[src/rtl/rng_pkg.sv]
// rng_pkg: shared deck size, card type and deal-state encoding for the card dealer
package rng_pkg;
    localparam int DECK_SIZE = 52;
    typedef logic [7:0] card_t;
    typedef enum logic [1:0] {IDLE, SPIN, HUNT, DELIVER} deal_state_t;
endpackage

[src/rtl/rng_deck_tracker.sv]
// rng_deck_tracker: dealt-card mask with membership test, mark and clear, plus dealt count and empty flag
module rng_deck_tracker
    import rng_pkg::*;
#(
    parameter int DECK_SIZE = rng_pkg::DECK_SIZE
) (
    input  logic       clk_i,
    input  logic       rst_i,
    input  logic       clear_i,
    input  logic       mark_i,
    input  card_t      mark_card_i,
    input  card_t      test_card_i,
    output logic       test_free_o,
    output logic [5:0] deal_count_o,
    output logic       empty_o
);
    localparam logic [DECK_SIZE-1:0] ONE = {{(DECK_SIZE-1){1'b0}}, 1'b1};
    logic [DECK_SIZE-1:0] mask;
    // card c lives at mask bit c-1; card 0 underflows and is excluded by the range test
    assign test_free_o = test_card_i >= 8'd1 && test_card_i <= 8'(DECK_SIZE) &&
                         !(|(mask & (ONE << (test_card_i - 8'd1))));
    assign empty_o = deal_count_o == 6'(DECK_SIZE);
    always_ff @(posedge clk_i or posedge rst_i) begin
        if (rst_i) begin
            mask <= '0;
            deal_count_o <= '0;
        end else if (clear_i) begin
            mask <= '0;
            deal_count_o <= '0;
        end else if (mark_i) begin
            mask <= mask | (ONE << (mark_card_i - 8'd1));
            deal_count_o <= deal_count_o + 6'd1;
        end
    end
endmodule

[src/rtl/rng_deal_controller.sv]
// rng_deal_controller: deals unique cards by sampling a free-running counter after a spin delay
// Optional RNG_DEAL_STATS_EN adds last_hunt_o, the rejected-sample count of the latest card.
module rng_deal_controller
    import rng_pkg::*;
#(
    parameter int DECK_SIZE   = rng_pkg::DECK_SIZE,
    parameter int SPIN_CYCLES = 7
) (
    input  logic       clk_i,
    input  logic       rst_i,
    input  logic       draw_req_i,
    input  logic       shuffle_i,
    input  logic [7:0] counter_val_i,
    output logic       counter_run_o,
    output logic [7:0] card_o,
    output logic       card_valid_o,
    input  logic       card_ready_i,
    output logic [5:0] deal_count_o,
    output logic       deck_empty_o,
    output logic       busy_o
`ifdef RNG_DEAL_STATS_EN
    ,
    output logic [7:0] last_hunt_o
`endif
);
    deal_state_t state, state_n;
    card_t spin_cnt;
    logic clear, mark, free;
    rng_deck_tracker #(.DECK_SIZE(DECK_SIZE)) u_deck (
        .clk_i       (clk_i),
        .rst_i       (rst_i),
        .clear_i     (clear),
        .mark_i      (mark),
        .mark_card_i (counter_val_i),
        .test_card_i (counter_val_i),
        .test_free_o (free),
        .deal_count_o(deal_count_o),
        .empty_o     (deck_empty_o)
    );
    always_comb begin
        state_n = state;
        clear = 1'b0;
        mark = 1'b0;
        case (state)
            IDLE: begin
                clear = shuffle_i;
                state_n = (draw_req_i && !shuffle_i && !deck_empty_o) ? SPIN : IDLE;
            end
            SPIN: state_n = spin_cnt == '0 ? HUNT : SPIN;
            HUNT: begin
                mark = free;
                state_n = free ? DELIVER : HUNT;
            end
            DELIVER: state_n = card_ready_i ? IDLE : DELIVER;
            default: state_n = IDLE;
        endcase
    end
    assign counter_run_o = state == SPIN || state == HUNT;
    assign card_valid_o = state == DELIVER;
    assign busy_o = state != IDLE;
    always_ff @(posedge clk_i or posedge rst_i) begin
        if (rst_i) begin
            state <= IDLE;
            spin_cnt <= '0;
            card_o <= '0;
        end else begin
            state <= state_n;
            spin_cnt <= state == IDLE ? 8'(SPIN_CYCLES - 1) : state == SPIN ? spin_cnt - 8'd1 : spin_cnt;
            if (mark)
                card_o <= counter_val_i;
        end
    end
`ifdef RNG_DEAL_STATS_EN
    card_t hunt_cnt;
    always_ff @(posedge clk_i or posedge rst_i) begin
        if (rst_i) begin
            hunt_cnt <= '0;
            last_hunt_o <= '0;
        end else begin
            hunt_cnt <= state == IDLE ? 8'd0 : (state == HUNT && !free) ? hunt_cnt + 8'd1 : hunt_cnt;
            if (mark)
                last_hunt_o <= hunt_cnt;
        end
    end
`endif
endmodule
[config.mk]
export PLATFORM = ihp-sg13g2
export DESIGN_NAME = rng_deal_controller
export DESIGN_NICKNAME = d
export VERILOG_FILES = /design/src/rtl/rng_pkg.sv /design/src/rtl/rng_deck_tracker.sv /design/src/rtl/rng_deal_controller.sv
export SDC_FILE = /design/constraint.sdc
export NUM_CORES = 1
export LEC_CHECK = 0
export BUFFER_PORTS_ARGS = -buffer_cell sg13g2_buf_2
export CORE_MARGIN = 22
export CORE_UTILIZATION = 54
export DETAILED_ROUTE_END_ITERATION = 10
export PLACE_DENSITY = 0.88
export SYNTH_ARGS = -nofsm -noshare
export SYNTH_HDL_FRONTEND = slang
export SYNTH_HIERARCHICAL = 1
export SYNTH_SLANG_ARGS = --single-unit
[constraint.sdc]
create_clock -name clk_i -period 2.2 [get_ports clk_i]
set_input_delay 0.22 -clock clk_i [delete_from_list [all_inputs] [get_ports clk_i]]
set_output_delay 0.22 -clock clk_i [all_outputs]
set_load 0.005 [all_outputs]
[ihp-sg13g2_excerpts/config.mk]
# Some lines of ihp-sg13g2/config.mk
# A value set with ?= is a default, which the design's own settings replace.
export DONT_USE_CELLS += \
sg13g2_lgcp_1 \
sg13g2_sighold \
sg13g2_slgcp_1 \
sg13g2_dfrbp_2
export CORE_MARGIN ?= 17.5
export PLACE_DENSITY ?= 0.65
export MIN_ROUTING_LAYER    ?= Metal2
export MAX_ROUTING_LAYER    ?= Metal5
[ihp-sg13g2_excerpts/tech.lef]
# Some lines of ihp-sg13g2/lef/sg13g2_tech.lef
LAYER Metal1
  TYPE ROUTING ;
  DIRECTION HORIZONTAL ;
  PITCH 0.42 ;
  WIDTH 0.16 ;
END Metal1
LAYER Metal2
  TYPE ROUTING ;
  DIRECTION VERTICAL ;
  PITCH 0.48 ;
  WIDTH 0.20 ;
END Metal2
LAYER Metal3
  TYPE ROUTING ;
  DIRECTION HORIZONTAL ;
  PITCH 0.42 ;
  WIDTH 0.20 ;
END Metal3
LAYER Metal4
  TYPE ROUTING ;
  DIRECTION VERTICAL ;
  PITCH 0.48 ;
  WIDTH 0.20 ;
END Metal4
LAYER Metal5
  TYPE ROUTING ;
  DIRECTION HORIZONTAL ;
  PITCH 0.42 ;
  WIDTH 0.20 ;
END Metal5
# Some lines of ihp-sg13g2/lef/sg13g2_stdcell.lef
SITE CoreSite
  CLASS CORE ;
  SIZE 0.48 BY 3.78 ;
END CoreSite
[ihp-sg13g2_excerpts/setRC.tcl]
# Some lines of ihp-sg13g2/setRC.tcl
# Resistance in kohm and capacitance in pF, per um of wire. Final timing uses extracted values instead.
set_layer_rc -layer Metal2 -resistance 2.53519E-03 -capacitance 1.69121E-04
set_layer_rc -layer Metal3 -resistance 1.54329E-03 -capacitance 1.82832E-04
set_layer_rc -layer Metal4 -resistance 6.31424E-04 -capacitance 1.66454E-04
set_layer_rc -layer Metal5 -resistance 6.84051E-04 -capacitance 8.57431E-05
set_wire_rc -signal -resistance 2.07259E-03 -capacitance 1.73072E-04
set_wire_rc -clock -resistance 2.48603E-03 -capacitance 1.44812E-04
[ihp-sg13g2_excerpts/cells.lib]
/* Excerpt of the cell library that the flow read, with its values unchanged. Cells: for some kinds
   of gate, the type with the most total area after synthesis (run 1). It also covers part of the
   worst setup path after synthesis (run 1). Delay tables are given for some arcs of that path, cut
   to the rows and columns near its slews and loads. Everything else is left out. */
/* ihp-sg13g2/lib/sg13g2_stdcell_typ_1p20V_25C.lib */
library (sg13g2_stdcell_typ_1p20V_25C) {
  delay_model : table_lookup;
  capacitive_load_unit (1,pf);
  leakage_power_unit : "1pW";
  time_unit : "1ns";
  voltage_unit : "1V";
  nom_temperature : 25;
  nom_voltage : 1.2;
  operating_conditions (sg13g2_stdcell_typ_1p20V_25C) {
    process : 1;
    temperature : 25;
    voltage : 1.2;
  }
  lu_table_template (TIMING_DELAY_7x7ds1) {
    variable_1 : input_net_transition;
    variable_2 : total_output_net_capacitance;
  }
  cell (sg13g2_a21oi_1) {
    area : 9.072;
    cell_leakage_power : 114.477;
    pin (Y) {
      direction : "output";
      function : "!((A1*A2)+B1)";
      max_capacitance : 0.3;
    }
    pin (A1) {
      direction : "input";
      capacitance : 0.00301392;
    }
    pin (A2) {
      direction : "input";
      capacitance : 0.00304949;
    }
    pin (B1) {
      direction : "input";
      capacitance : 0.00287829;
    }
  }
  cell (sg13g2_and3_1) {
    area : 12.7008;
    pin (X) {
      direction : "output";
      function : "(A*B*C)";
      max_capacitance : 0.3;
      timing () {
        related_pin : "A";
        timing_sense : positive_unate;
        timing_type : combinational;
        cell_fall (TIMING_DELAY_7x7ds1) {
          index_1 ("0.0186, 0.0966, 0.174");
          index_2 ("0.001, 0.0234");
          values ( \
            "0.0603311, 0.11736", \
            "0.0950463, 0.153547", \
            "0.117302, 0.177467" \
          );
        }
      }
    }
    pin (A) {
      direction : "input";
      capacitance : 0.00253572;
    }
    pin (B) {
      direction : "input";
      capacitance : 0.00251441;
    }
    pin (C) {
      direction : "input";
      capacitance : 0.00252248;
    }
  }
  cell (sg13g2_buf_4) {
    area : 14.5152;
    pin (X) {
      direction : "output";
      function : "A";
      max_capacitance : 1.2;
      timing () {
        related_pin : "A";
        timing_sense : positive_unate;
        timing_type : combinational;
        cell_fall (TIMING_DELAY_7x7ds1) {
          index_1 ("0.0186, 0.0966");
          index_2 ("0.001, 0.0936, 0.156");
          values ( \
            "0.0624446, 0.126646, 0.162059", \
            "0.0998451, 0.165055, 0.200625" \
          );
        }
      }
    }
    pin (A) {
      direction : "input";
      capacitance : 0.00370215;
    }
  }
  cell (sg13g2_dfrbpq_1) {
    area : 48.9888;
    cell_leakage_power : 510.516;
    pin (Q) {
      direction : "output";
      function : "IQ";
      max_capacitance : 0.3;
    }
    pin (CLK) {
      direction : "input";
      capacitance : 0.00276968;
    }
    pin (D) {
      direction : "input";
      capacitance : 0.00141962;
    }
    pin (RESET_B) {
      direction : "input";
      capacitance : 0.00508666;
    }
    ff (IQ,IQN) {
      clear : "RESET_B'";
      clocked_on : "CLK";
      next_state : "D";
    }
  }
  cell (sg13g2_mux2_1) {
    area : 18.144;
    cell_leakage_power : 246.339;
    pin (X) {
      direction : "output";
      function : "(!S*A0)+(S*A1)";
      max_capacitance : 0.3;
    }
    pin (A0) {
      direction : "input";
      capacitance : 0.00278055;
    }
    pin (A1) {
      direction : "input";
      capacitance : 0.00288461;
    }
    pin (S) {
      direction : "input";
      capacitance : 0.00505031;
    }
  }
  cell (sg13g2_nand2b_1) {
    area : 9.072;
    pin (Y) {
      direction : "output";
      function : "!(!A_N*B)";
      max_capacitance : 0.3;
      timing () {
        related_pin : "B";
        timing_sense : negative_unate;
        timing_type : combinational;
        cell_fall (TIMING_DELAY_7x7ds1) {
          index_1 ("0.0186, 0.0966");
          index_2 ("0.001, 0.0234");
          values ( \
            "0.0378554, 0.132506", \
            "0.0611691, 0.167966" \
          );
        }
      }
    }
    pin (A_N) {
      direction : "input";
      capacitance : 0.00224218;
    }
    pin (B) {
      direction : "input";
      capacitance : 0.00302537;
    }
  }
  cell (sg13g2_nor2_1) {
    area : 7.2576;
    cell_leakage_power : 82.9235;
    pin (Y) {
      direction : "output";
      function : "!(A+B)";
      max_capacitance : 0.3;
    }
    pin (A) {
      direction : "input";
      capacitance : 0.00304068;
    }
    pin (B) {
      direction : "input";
      capacitance : 0.00291906;
    }
  }
  cell (sg13g2_or4_1) {
    area : 14.5152;
    pin (X) {
      direction : "output";
      function : "(A+B+C+D)";
      max_capacitance : 0.3;
      timing () {
        related_pin : "C";
        timing_sense : positive_unate;
        timing_type : combinational;
        cell_fall (TIMING_DELAY_7x7ds1) {
          index_1 ("0.0186, 0.0966");
          index_2 ("0.001, 0.0234");
          values ( \
            "0.166238, 0.252877", \
            "0.191865, 0.279143" \
          );
        }
      }
    }
    pin (A) {
      direction : "input";
      capacitance : 0.00258785;
    }
    pin (B) {
      direction : "input";
      capacitance : 0.00249715;
    }
    pin (C) {
      direction : "input";
      capacitance : 0.00246439;
    }
    pin (D) {
      direction : "input";
      capacitance : 0.00238229;
    }
  }
}
# Yosys cells after proc, flatten, opt, wreduce, memory -nomap -nowiden
# Cells that the tools add are included.
dict set report op_classes {
  order_cmp 2
  n_bitwise 2
  add_sub_neg 3
  eq_ne 4
  shifts 1
  n_reduce_logical 14
  mux 13
}
# operator n
set ops {}
lappend ops {{2-to-1 mux 52 bit} 2}
lappend ops {{AND 52 bit} 1}
lappend ops {{bitwise OR 52 bit} 1}
lappend ops {{OR reduction 52 bit} 1}
lappend ops {{<< shifter 1 x 8 -> 52 bit (first input constant)} 1}
lappend ops {{2-to-1 mux 8 bit} 2}
lappend ops {{subtractor 8 x 1 -> 8 bit (second input constant)} 2}
lappend ops {{2-to-1 mux 6 bit} 2}
lappend ops {{greater-or-equal comparator 8 x 1 -> 1 bit (second input constant)} 1}
lappend ops {{<= comparator 8 x 6 -> 1 bit (second input constant)} 1}
lappend ops {{logical NOT 8 bit} 1}
lappend ops {{one-hot mux 2 bit (4 select lines)} 1}
lappend ops {{adder 6 x 1 -> 6 bit (second input constant)} 1}
lappend ops {{== test 6 bit (second input constant)} 1}
lappend ops {{nonzero test 2 bit} 3}
lappend ops {{== test 2 bit (second input constant)} 2}
lappend ops {{logical AND 1 bit} 4}
lappend ops {{2-to-1 mux 1 bit} 4}
lappend ops {{2-to-1 mux 2 bit} 2}
lappend ops {{logical NOT 1 bit} 3}
lappend ops {{== test 2 x 1 -> 1 bit (second input constant)} 1}
lappend ops {{logical NOT 2 bit} 1}
lappend ops {{logical OR 1 bit} 1}
dict set report totals {
  output_inout_bits 18
  inputBits 13
  ff_bits 76
  elab_cells 44
}

# Longest topological paths before layout
# Gate-level depths: netlist (run 1).
dict set report logic_depth {
  word_depth 9
  ltp_mapped 17
  ltp_nobuf 13
}

# Cells and area by module
# The synthesis (run 1) kept the hierarchy.
# mod n_inst seq_area_each_um2 cells_each area_each_um2
set modules_own_cells {}
lappend modules_own_cells {rng_deck_tracker 1 2841.4 372 5881.8}
lappend modules_own_cells {rng_deal_controller 1 881.8 79 1596.6}

# Worst setup path before layout (run 1)
# OpenSTA, ideal clock, no wires.
dict set report synth_path {
  kind {input -> register}
  start {in counter_val_i[3]}
  end {reg u_deck.mask[9]}
  required_ns 2.077
  setup_ns 0.123
  path_buffers 3
  stages 16
  arrival_time_ns 1.984
  path_slack_ns 0.093
  cell_sequence {buf_4 > buf_4 > nor2_1 > and3_1 > nor3_1 > nand4_1 > or4_1 > a221oi_1 > nand3_1 > buf_4 > inv_1 > nand2b_1 > a21oi_2 > nor2b_2 > a21oi_1 > nor2_1}
}
dict set report synth_between {
  elab_chain_cells 8
  elab_cells_between_ends 14
  cone_classes {add/sub: 1; order compare: 2; shift: 1; mux: 3; bitwise: 2; reduce/logical: 5}
}
# element line_no
set synth_rtl {}
lappend synth_rtl {{start: declaration} rng_deal_controller.sv:13} ;# input logic [7:0] counter_val_i,
lappend synth_rtl {{subtractor 8 x 1 -> 8 bit} rng_deck_tracker.sv:21} ;# !(|(mask & (ONE << (test_card_i - 8'd1))));
lappend synth_rtl {{<< shifter 1 x 8 -> 52 bit} rng_deck_tracker.sv:21}
lappend synth_rtl {{AND 52 bit} rng_deck_tracker.sv:21}
lappend synth_rtl {{OR reduction 52 bit} rng_deck_tracker.sv:21}
lappend synth_rtl {{logical NOT 1 bit} rng_deck_tracker.sv:21}
lappend synth_rtl {{logical AND 1 bit *} rng_deck_tracker.sv:20} ;# assign test_free_o = test_card_i >= 8'd1 && test_card_i <= 8'(DECK_SIZE) &&
lappend synth_rtl {{via free} rng_deal_controller.sv:28} ;# logic clear, mark, free;
lappend synth_rtl {{2-to-1 mux 1 bit *} rng_deal_controller.sv:44} ;# case (state)
lappend synth_rtl {{via mark} rng_deal_controller.sv:28}
lappend synth_rtl {{nonzero test 2 bit (no line) *} n/a}
lappend synth_rtl {{end signal: assignment} rng_deck_tracker.sv:31} ;# mask <= mask | (ONE << (mark_card_i - 8'd1));
lappend synth_rtl {{end: declaration} rng_deck_tracker.sv:18} ;# logic [DECK_SIZE-1:0] mask;
# Mark *: on every way through the listed nets, which the timed path passes. The rest lies on a longest branch. The select of a mux whose other input is x is not followed.
# A chain may end at the register's enable or synchronous reset.

# Worst setup path after layout (run 1)
dict set report layout_path {
  start {reg u_deck.mask[0]}
  end {reg u_deck.mask[11]}
}
dict set report layout_between {
  elab_chain_cells 6
}
# element line_no
set layout_rtl {}
lappend layout_rtl {{AND 52 bit} rng_deck_tracker.sv:21}
lappend layout_rtl {{OR reduction 52 bit} rng_deck_tracker.sv:21}
lappend layout_rtl {{logical NOT 1 bit} rng_deck_tracker.sv:21}
lappend layout_rtl {{logical AND 1 bit} rng_deck_tracker.sv:20}
lappend layout_rtl {{via free} rng_deal_controller.sv:28}
lappend layout_rtl {{2-to-1 mux 1 bit} rng_deal_controller.sv:44}
lappend layout_rtl {{via mark} rng_deal_controller.sv:28}
lappend layout_rtl {{nonzero test 2 bit (no line)} n/a}
# The timed path passes the listed nets, and every way through them passes these cells.

# Use of the excerpt's cells after synthesis (run 1)
# cell n total_area_um2
set synth_cells_by_type {}
lappend synth_cells_by_type {dfrbpq_1 76 3723.1}
lappend synth_cells_by_type {a21oi_1 58 526.2}
lappend synth_cells_by_type {nor2_1 71 515.3}
lappend synth_cells_by_type {mux2_1 23 417.3}
lappend synth_cells_by_type {buf_4 5 72.6}
lappend synth_cells_by_type {or4_1 4 58.1}
lappend synth_cells_by_type {nand2b_1 6 54.4}
lappend synth_cells_by_type {and3_1 3 38.1}
lappend synth_cells_by_type {{types not in the excerpt (29)} 205 2073.3}
lappend synth_cells_by_type {{all cells} 451 7478.4}

# Worst setup path after synthesis (run 1), arc by arc
# OpenSTA, ideal clock, no wires.
dict set report synth_path_start {
  kind {input -> register}
  input_arrival_ns 0.2200
}
# cell pins edges in_slew_ns fanout load_cap_pF cell_delay_ns
set synth_arcs {}
lappend synth_arcs {buf_4 A->X rise->rise 0.0000 10 0.0356 0.0891}
lappend synth_arcs {buf_4 A->X rise->rise 0.0514 10 0.0355 0.1167}
lappend synth_arcs {nor2_1 B->Y rise->fall 0.0528 2 0.0056 0.0441}
lappend synth_arcs {and3_1 A->X fall->fall 0.0483 1 0.0028 0.0782}
lappend synth_arcs {nor3_1 C->Y fall->rise 0.0225 2 0.0064 0.1048}
lappend synth_arcs {nand4_1 B->Y rise->fall 0.1236 1 0.0024 0.1154}
lappend synth_arcs {or4_1 C->X fall->fall 0.0771 1 0.0029 0.1930}
lappend synth_arcs {a221oi_1 B1->Y fall->rise 0.0420 2 0.0060 0.1483}
lappend synth_arcs {nand3_1 C->Y rise->fall 0.1447 1 0.0036 0.1101}
lappend synth_arcs {buf_4 A->X fall->fall 0.0636 9 0.0428 0.1133}
lappend synth_arcs {inv_1 A->Y fall->rise 0.0479 6 0.0205 0.0913}
lappend synth_arcs {nand2b_1 B->Y rise->fall 0.0932 3 0.0138 0.1211}
lappend synth_arcs {a21oi_2 B1->Y fall->rise 0.0970 5 0.0146 0.1097}
lappend synth_arcs {nor2b_2 B_N->Y rise->rise 0.0960 8 0.0248 0.1866}
lappend synth_arcs {a21oi_1 A2->Y rise->fall 0.1193 1 0.0028 0.0869}
lappend synth_arcs {nor2_1 B->Y fall->rise 0.0786 1 0.0014 0.0556}
dict set report synth_path_end {
  arrival_time_ns 1.9842
  required_ns 2.0768
  path_slack_ns 0.0925
}

==> flow_metrics.env, run 1 <==
export IMPL_status="finished, violations left"
export IMPL_violations="fanout limit"
export IMPL_fillerInstances=668
export IMPL_rrSetupSlack_ns=0.13
export IMPL_clock_sinks=76
export IMPL_drt_total_wl_um=14820
export IMPL_place_congestion=0.5119
export IMPL_slowest_stage="nor2b_2"
export IMPL_wl_metal4_um=892
export IMPL_dr_first_iter_drc_count=181
export IMPL_cp_required_ns=2.41
export IMPL_cts_tree="built"
export IMPL_p_total_mw=3.648
export IMPL_regArea_um2=3723
export IMPL_drv_fanout=1
export IMPL_tightest_slew_ns=0.4624
export IMPL_crit_path_end="u_deck/mask[11]"
export IMPL_post_route_drc_count=0
export IMPL_die_w_um=161.7
export IMPL_setup_violations_final=0
export IMPL_end_kind="flop"
export IMPL_utilization_pct=63.17
export IMPL_die_area_um2=26140
export IMPL_synth_cell_types=37
export IMPL_gr_total_overflow=0
export IMPL_nNetsFinal=555
export IMPL_cts_setup_buffers=0
export IMPL_timing_critical_path_from="u_deck/mask[0]"
export IMPL_worstPathArrival_ns=2.28
export IMPL_num_io_pins=31
export IMPL_reg2reg_to="u_deck/mask[11]"
export IMPL_cts_resized=0
export IMPL_numCtsBuffers=17
export IMPL_multi_input_area_um2=3339
export IMPL_nWellTaps=0
export IMPL_metal2Wirelength_um=7312
export IMPL_synth_fp_nets=464
export IMPL_cpLargestDelayFamily="simple AND/OR/NAND/NOR gates"
export IMPL_initial_core_util_pct=56.08
export IMPL_clkSlewWorstSetupHoldPaths_ns=0.03
export IMPL_syn_inst=451
export IMPL_max_clock_freq_mhz=482.1
export IMPL_critPathKind="flop to flop"
export IMPL_grt_pass1_wl_um=23410
export IMPL_metal3WireLength_um=6599
export IMPL_cts_root_buf="buf_4"
export IMPL_synth_area_um2=7479
export IMPL_antenna_found_initial=0
export IMPL_portBuffers=30
export IMPL_ys_seq_area_share_pct=49.79
export IMPL_r2r_cells=13
export IMPL_ys_flop_type="dfrbpq_1"
export IMPL_final_hold_violation_count=0
export IMPL_rsz0062_at_grt="no"
export IMPL_vias=3732
export IMPL_clockBufferDepth=2
export IMPL_maxCapViolCount=0
export IMPL_cellLeakagePower_nw=354.1
export IMPL_ant_nets=0
export IMPL_drive_above_1_share_pct=12.87
export IMPL_fp_row_count=30
export IMPL_insertion_delay_ns=0.34
export IMPL_drv_slew=0
export IMPL_post_dp_hpwl_um=11330
export IMPL_slowest_delay_ns=0.24
export IMPL_n_antenna_cell=0
export IMPL_synth_top_area_share_pct=49.79
export IMPL_power_density_nw_per_um2=433.0
export IMPL_grt_start_max_net_pins=17
export IMPL_startpoint_type="flop"
export IMPL_synth_common_cells="dfrbpq_1, nor2_1, a21oi_1"
export IMPL_holdCritPathClass="input port to flop"
export IMPL_crit_path_max_fanout=8
export IMPL_min_period_ns=2.074
export IMPL_ys_ff_latch=76
export IMPL_synthMostInstantiatedCell="dfrbpq_1"
export IMPL_die_h_um=161.7
export IMPL_core_um2=13340
export IMPL_ctsHoldBuffers=0
export IMPL_grt_pass1_vias=3710
export IMPL_skew_ns=0.005850
export IMPL_h_tree_depth=4
export IMPL_via_per_inst=6.860
export IMPL_yosysWarnings=4
export IMPL_drt_pre_antenna_iters=5
export IMPL_post_route_period_util_pct=94.29
export IMPL_crit_top_cell="nand2b_1"
export IMPL_syn_to_final_growth_pct=12.64
export IMPL_regToRegStartpoint="u_deck/mask[0]"
export IMPL_peakVddDrop_v=0.004452
export IMPL_cp_cell_sequence="nand2b_1 > and3_1 > nor3_2 > nand4_1 > or4_1 > a221oi_1 > nand3_1 > inv_1 > nand2b_1 > a21oi_2 > nor2b_2 > a21oi_1 > nor2_1"
export IMPL_synth_avg_cell_area_um2=16.58
export IMPL_synth_top_area_cell="dfrbpq_1"
export IMPL_cp_depth=13
export IMPL_crit_buf_inv=1
export IMPL_routedWlPerCell_um=27.25
export IMPL_netlist_top_cells_area="dfrbpq_1, a21oi_1, nor2_1"
export IMPL_relSlewSlack_pct=81.56
export IMPL_track_usage_pct=7.797
==> how the worst min path moves through the flow <==
stage                                 from  slack [ns]         endpoint  cells past startpoint
after floorplan             u_deck/mask[0]        0.26   u_deck/mask[0]                      2
after global placement     u_deck/mask[24]        0.27  u_deck/mask[24]                      2
after detailed placement   u_deck/mask[24]        0.27  u_deck/mask[24]                      2
after CTS                 counter_val_i[4]        0.11        card_o[4]                      2
after global routing      counter_val_i[4]        0.11        card_o[4]                      2
final                     counter_val_i[4]        0.13        card_o[4]                      2
==> stage by stage <==
step	instance area, um^2	TNS [ns]	hold WS [ns]	std cells	setup slack, ns
after floorplan	7479	0	0.2595	451	0.09252
after global placement	8003	-0.07717	0.2701	523	-0.01692
after detailed placement	8003	-2.503	0.2731	523	-0.1052
after CTS	8417	0	0.1087	544	0.09540
after global routing	8424	0	0.1064	544	0.02978
final	8424	0	0.1270	544	0.1257
==> power breakdown <==
| group | total (mW) | internal (mW) | switching (mW) |
|---|---|---|---|
| registers | 2.18 | 2.09 | 0.0910 |
| logic | 0.551 | 0.258 | 0.293 |
| clock network | 0.918 | 0.553 | 0.364 |
==> layout make-up <==
class,count,area share [%]
flip-flops and latches,76,44.20
multi-input cells,324,39.63
repair buffers,98,9.627
clock buffers,17,4.652
inverters,25,1.637
clock inverters,4,0.2585
==> registers in the layout, indices dropped and copies added, names as in the netlist <==
name,flops
state,2
u_deck/mask,52
spin_cnt,8
u_deck/deal_count_o,6
card_o,8
==> placed cells by master, fill, tap and decap left out, drive strengths merged <==
| master | count |
|---|---|
| and4 | 3 |
| nand2b | 6 |
| xnor2 | 7 |
| and3 | 3 |
| nand4 | 9 |
| o21ai | 18 |
| a21oi | 61 |
| nand2 | 12 |
| nor4 | 10 |
| a21o | 5 |
| a221oi | 3 |
| nor3 | 16 |
| nor2b | 18 |
| xor2 | 4 |
| mux2 | 25 |
| dfrbpq | 76 |
| or2 | 4 |
| and2 | 12 |
| mux4 | 1 |
| nor2 | 71 |
| or3 | 2 |
| a22oi | 14 |
| nand3 | 14 |
| nand3b | 2 |
| or4 | 4 |
| buf | 115 |
| inv | 29 |
==> routing by layer <==
| layer | GRT usage (%) | up-vias | share of wire (%) |
|---|---|---|---|
| Metal5 | 0 | - | 0.11 |
| Metal4 | 0.06977 | 2 | 6.0 |
| Metal3 | 12.41 | 178 | 45 |
| Metal2 | 19.55 | 1731 | 49 |
| Metal1 | - | 1821 | - |
==> logic make-up (layout without fill, tap and decap cells) <==
logic type,count (synthesis),after routing,synth area share [%]
AO/OA/AOI/OAI,101,101,13.26
XOR/XNOR,11,11,2.135
multiplexers,26,26,6.623
buffers and inverters,51,144,5.677
flip-flops,76,76,49.79
AND/OR/NAND/NOR,186,186,22.51
Power figures use the tool's default switching activity.
==> run 2: changes to the inputs <==
Settings changed: CAP_MARGIN set to 5, CORE_UTILIZATION 54 to 55, PLACE_DENSITY 0.88 to 0.86, SLEW_MARGIN set to 40.
Clock period 2.2 ns to 2.5 ns, I/O delays scaled along.
==> run 2 against run 1 <==
Compared with the run above:
- the run still ends with fanout limit unresolved
- clock power shrank 13%
- sequential share of layout area grew 0.62 points
- via count shrank 3.3%
- die area shrank 1.3%
- core utilization shrank 0.098 points
- register-to-register slack gained 0.26 ns
- clock-buffer cell count is the same
- critical endpoint is now u_deck/deal_count_o[5]
- highest routed layer unchanged
==> flow_metrics.env, run 2 (same netlist as run 1, synthesis figures left out) <==
export IMPL_status="finished, violations left"
export IMPL_violations="fanout limit"
export IMPL_syn_to_final_growth_pct=11.09
export IMPL_post_place_ws_ns=0.03657
export IMPL_p_sw_share_pct=19.71
export IMPL_relSlewSlack_pct=80.75
export IMPL_post_route_period_util_pct=85.89
export IMPL_clkSlewWorstSetupHoldPaths_ns=0.03
export IMPL_holdPathEnd="card_o[3]"
export IMPL_drt_pre_antenna_iters=5
export IMPL_place_congestion=0.5559
export IMPL_power_density_nw_per_um2=382.0
export IMPL_top_layer="Metal5"
export IMPL_crit_buf_inv=5
export IMPL_slowest_stage="or4_1"
export IMPL_final_common_cell="dfrbpq_1"
export IMPL_drive_above_1_share_pct=12.43
export IMPL_rsz0062_at_grt="no"
export IMPL_ant_nets=0
export IMPL_ctsHoldBuffers=0
export IMPL_cp_cell_sequence="buf_2 > buf_2 > buf_1 > nor2b_1 > nand4_1 > a21o_1 > nand4_1 > or4_1 > a221oi_1 > nand3_1 > inv_1 > buf_1 > nand3_1 > nor2_1 > nand3_1 > xor2_1 > nor2_1"
export IMPL_p_switching_uw=625.6
export IMPL_clockBufferDepth=2
export IMPL_grt_pass1_vias=3546
export IMPL_cellLeakagePower_nw=349.6
export IMPL_dr_first_iter_drc_count=173
export IMPL_end_kind="flop"
export IMPL_rrSetupSlack_ns=0.39
export IMPL_top_register="u_deck/mask"
export IMPL_fp_row_count=30
export IMPL_skew_ns=0.002262
export IMPL_cts_root_buf="buf_4"
export IMPL_core_um2=13170
export IMPL_pwr_share_comb_pct=14.7
export IMPL_routedWlPerCell_um=26.71
export IMPL_worstPathArrival_ns=2.36
export IMPL_vias=3609
export IMPL_nWellTaps=0
export IMPL_cts_setup_buffers=0
export IMPL_clock_sinks=76
export IMPL_crit_path_max_fanout=8
export IMPL_final_hold_violation_count=0
export IMPL_setup_tns_ns=0
export IMPL_die_h_um=160.6
export IMPL_holdWs_ns=0.1712
export IMPL_utilization_pct=63.07
export IMPL_die_area_um2=25800
export IMPL_peakVddDrop_v=0.006920
export IMPL_post_dp_hpwl_um=10860
export IMPL_min_period_ns=2.147
export IMPL_intPower_mw=2.548
export IMPL_h_tree_depth=4
export IMPL_largest_register_ffs=52
export IMPL_metal2Wirelength_um=7130
export IMPL_via_per_inst=6.797
export IMPL_insertion_delay_ns=0.33
export IMPL_slowest_delay_ns=0.21
export IMPL_fin_ws_ns=0.3528
export IMPL_tightest_slew_ns=0.4827
export IMPL_gr_total_overflow=0
export IMPL_max_clock_freq_mhz=465.7
export IMPL_setup_violations_final=0
export IMPL_drv_slew=0
export IMPL_fin_cells=531
export IMPL_cpLargestDelayFamily="simple AND/OR/NAND/NOR gates"
export IMPL_num_io_pins=31
export IMPL_startpoint_type="input port"
export IMPL_holdCritPathClass="input port to flop"
export IMPL_numCtsBuffers=17
export IMPL_drv_fanout=1
export IMPL_dp_cells=510
export IMPL_timing_critical_path_from="counter_val_i[3]"
export IMPL_initial_core_util_pct=56.78
export IMPL_track_usage_pct=7.596
export IMPL_drt_total_wl_um=14180
export IMPL_cts_tree="built"
export IMPL_portBuffers=30
export IMPL_placed_cell_area_um2=7894
export IMPL_r2r_cells=14
export IMPL_largest_registers="u_deck/mask (52), card_o (8), spin_cnt (8)"
export IMPL_wl_metal4_um=858
export IMPL_reg2reg_to="u_deck/deal_count_o[5]"
export IMPL_crit_top_cell="nand3_1"
export IMPL_most_common_layout_cells="dfrbpq_1, nor2_1, a21oi_1"
export IMPL_die_w_um=160.6
export IMPL_metal3WireLength_um=6184
export IMPL_regToRegStartpoint="u_deck/mask[0]"
export IMPL_nNetsFinal=542
export IMPL_n_antenna_cell=0
export IMPL_grt_start_max_net_pins=17
export IMPL_p_total_mw=3.174
export IMPL_finalInstanceArea_um2=8308
export IMPL_p_seq_share_pct=60.3
export IMPL_cp_required_ns=2.71
export IMPL_maxCapViolCount=0
export IMPL_post_route_drc_count=0
export IMPL_antenna_found_initial=0
export IMPL_hold_start="counter_val_i[3]"
export IMPL_hold_path_depth=2
export IMPL_critPathKind="input port to flop"
export IMPL_clkPwrFrac_pct=25.0
export IMPL_grt_pass1_wl_um=22780
export IMPL_cts_resized=0
export IMPL_fillerInstances=654
-- run 2: cell types whose count changed in the layout (fill, tap and decap cells not counted) --
cell,delta
buf_8,-1
buf_1,-10
buf_4,+1
buf_2,-3
nor3_1,+1
nor3_2,-1
-- run 2: worst max path at each step --
| stage | endpoint | slack (ns) | depth (start not counted) |
|---|---|---|---|
| 2_1_floorplan | u_deck/mask[9] | 0.36 | 16 |
| 3_3_place_gp | u_deck/mask[17] | 0.13 | 16 |
| 3_5_place_dp | u_deck/mask[17] | 0.04 | 16 |
| 4_1_cts | u_deck/mask[17] | 0.39 | 16 |
| 5_1_grt | u_deck/mask[3] | 0.24 | 16 |
| 6_report | u_deck/deal_count_o[5] | 0.35 | 17 |
-- run 2: power groups by stage --
stage	sequential (mW)	combinational, mW	clock (mW)
after floorplan	1.91	0.318	0
after global placement	1.93	0.449	0
after detailed placement	1.93	0.463	0
after CTS	1.91	0.466	0.808
after global routing	1.93	0.509	0.854
final	1.91	0.467	0.795
-- run 2: layout make-up --
| class | count | area (um^2) | area share (%) |
|---|---|---|---|
| clock buffers | 17 | 391.9 | 4.717 |
| clock inverters | 4 | 21.77 | 0.2621 |
| inverters | 25 | 137.9 | 1.660 |
| multi-input cells | 324 | 3331 | 40.10 |
| flip-flops and latches | 76 | 3723 | 44.81 |
| repair buffers | 85 | 702.2 | 8.452 |
-- run 2: routing by layer --
layer / track usage (%) / vias up
Metal2: 19.59 / 1640
Metal5: 0 / -
Metal1: - / 1800
Metal4: 0.08825 / 2
Metal3: 11.66 / 167
-- run 2: worst reg2reg max path, stage by stage, from the launching register on --
cell	delay, ns
dfrbpq_1	0.19
nand2b_1	0.09
and3_1	0.09
nor3_1	0.13
nand4_1	0.13
or4_1	0.21
a221oi_1	0.18
nand3_1	0.14
inv_1	0.10
buf_1	0.12
nand3_1	0.13
nor2_1	0.15
nand3_1	0.14
xor2_1	0.13
nor2_1	0.06
==> run 3: changes to the inputs <==
Settings changed: SETUP_SLACK_MARGIN set to 0.4.
==> run 3 against run 2 <==
Compared with the run above:
- the flow still finishes with violations (fanout limit)
- cell count grew 1.3%
- combinational power grew 2%
- flip-flop and latch count is the same
- critical path depth shrank 1
- critical endpoint is now u_deck/mask[10]
- largest cell class unchanged
==> flow_metrics.env, run 3 (same netlist as run 1, synthesis figures left out) <==
export IMPL_track_usage_pct=7.837
export IMPL_portBuffers=30
export IMPL_insertion_delay_ns=0.34
export IMPL_cp_required_ns=2.71
export IMPL_syn_to_final_growth_pct=12.76
export IMPL_timing_critical_path_from="counter_val_i[3]"
export IMPL_startpoint_type="input port"
export IMPL_via_per_inst=6.881
export IMPL_rsz0062_at_grt="no"
export IMPL_core_um2=13170
export IMPL_critPathKind="input port to flop"
export IMPL_die_h_um=160.6
export IMPL_clkPwrFrac_pct=25.1
export IMPL_worstPathArrival_ns=2.20
export IMPL_die_w_um=160.6
export IMPL_nWellTaps=0
export IMPL_hold_start="card_ready_i"
export IMPL_fp_row_count=30
export IMPL_skew_ns=0.005641
export IMPL_grt_pass1_wl_um=23260
export IMPL_ant_nets=0
export IMPL_numCtsBuffers=17
export IMPL_tightest_slew_ns=0.5102
export IMPL_drive_above_1_share_pct=14.13
export IMPL_p_sw_share_pct=20.45
export IMPL_relSlewSlack_pct=79.65
export IMPL_maxCapViolCount=0
export IMPL_gr_total_overflow=0
export IMPL_violations="fanout limit"
export IMPL_drt_total_wl_um=14580
export IMPL_utilization_pct=64.02
export IMPL_drv_fanout=1
export IMPL_n_antenna_cell=0
export IMPL_vias=3702
export IMPL_post_route_drc_count=0
export IMPL_place_congestion=0.5411
export IMPL_clkSlewWorstSetupHoldPaths_ns=0.03
export IMPL_min_period_ns=1.990
export IMPL_top_register="u_deck/mask"
export IMPL_intPower_mw=2.550
export IMPL_dr_first_iter_drc_count=263
export IMPL_largest_registers="u_deck/mask (52), card_o (8), spin_cnt (8)"
export IMPL_post_route_period_util_pct=79.60
export IMPL_ctsHoldBuffers=0
export IMPL_post_dp_hpwl_um=10920
export IMPL_largest_register_ffs=52
export IMPL_crit_path_max_fanout=8
export IMPL_cellLeakagePower_nw=346.8
export IMPL_regToRegStartpoint="u_deck/mask[0]"
export IMPL_cts_tree="built"
export IMPL_holdCritPathClass="input port to flop"
export IMPL_setup_tns_ns=0
export IMPL_clockBufferDepth=2
export IMPL_die_area_um2=25800
export IMPL_status="finished, violations left"
export IMPL_p_seq_share_pct=60.0
export IMPL_final_common_cell="dfrbpq_1"
export IMPL_max_clock_freq_mhz=502.5
export IMPL_pwr_share_comb_pct=14.9
export IMPL_end_kind="flop"
export IMPL_h_tree_depth=4
export IMPL_final_hold_violation_count=0
export IMPL_drt_pre_antenna_iters=4
export IMPL_most_common_layout_cells="dfrbpq_1, nor2_1, a21oi_1"
export IMPL_drv_slew=0
export IMPL_grt_pass1_vias=3664
export IMPL_cts_root_buf="buf_4"
export IMPL_initial_core_util_pct=56.78
export IMPL_peakVddDrop_v=0.004506
export IMPL_setup_violations_final=0
export IMPL_p_switching_uw=655.7
export IMPL_power_density_nw_per_um2=380.1
export IMPL_num_io_pins=31
export IMPL_nNetsFinal=549
export IMPL_antenna_found_initial=0
export IMPL_routedWlPerCell_um=27.11
export IMPL_grt_start_max_net_pins=17
export IMPL_clock_sinks=76
[run 3: repair_timing]
item / 4_1_cts / 5_1_grt
pin swaps: 2 / 4
resized for setup: 1 / 8
setup buffers: 5 / 5
endpoints found under the hold margin: 0 / 0
setup endpoints to repair: 9 / 46
[run 3: layout make-up]
class                           instances  area (um^2)
Fill cell                             629         4739
Sequential cell                        76         3723
Multi-Input combinational cell        324         3362
Timing Repair Buffer                   92        794.7
Clock buffer                           17        391.9
Inverter                               25        139.7
Clock inverter                          4        21.77
[run 3: final timing paths]
| path | end | slack, ns | depth (start not counted) |
|---|---|---|---|
| worst max-delay path | u_deck/mask[10] | 0.51 | 16 |
| worst min-delay path | state[1] | 0.18 | 4 |
| worst max register to register | u_deck/mask[10] | 0.53 | 13 |
| worst min register to register | u_deck/mask[43] | 0.28 | 2 |
| max in group asynchronous | u_deck/mask[43] | 1.64 | 5 |
| min in group asynchronous | spin_cnt[6] | 0.22 | 2 |
[run 3: layer usage]
layer	vias to the layer above	wire [um]	track usage (%)
Metal3	158	6546	12.34
Metal2	1736	7239	19.89
Metal4	0	798	0
Metal5	-	0	0
Metal1	1808	-	-
[run 3: worst max-delay path, cell delays in order]
cell      delay (ns)
buf_2           0.10
buf_2           0.14
buf_2           0.13
nor2b_1         0.06
nand4_1         0.06
a21o_1          0.11
nand4_1         0.10
or4_1           0.20
a221oi_1        0.18
nand3_1         0.17
inv_2           0.09
nand2b_2        0.09
a21oi_2         0.12
and2_1          0.20
a21oi_1         0.12
nor2_1          0.09
[run 3: power groups by stage]
stage               sequential, mW  clock, mW  combinational [mW]
finish                        1.92      0.803               0.478
global route                  1.94      0.862               0.526
CTS                           1.92      0.816               0.475
detailed placement            1.94          0               0.462
global placement              1.93          0               0.445
floorplan                     1.91          0               0.318
[run 3: per-stage QoR]
step	cells	worst slack, ns	power [mW]	instance area (um^2)	hold slack, ns
2_1_floorplan	451	0.4116	2.230	7481	0.2595
3_3_place_gp	507	0.1635	2.373	7880	0.2714
3_5_place_dp	507	0.03760	2.400	7880	0.2753
4_1_cts	533	0.4257	3.214	8337	0.1611
5_1_grt	538	0.3739	3.327	8433	0.1390
6_report	538	0.5100	3.206	8433	0.1763
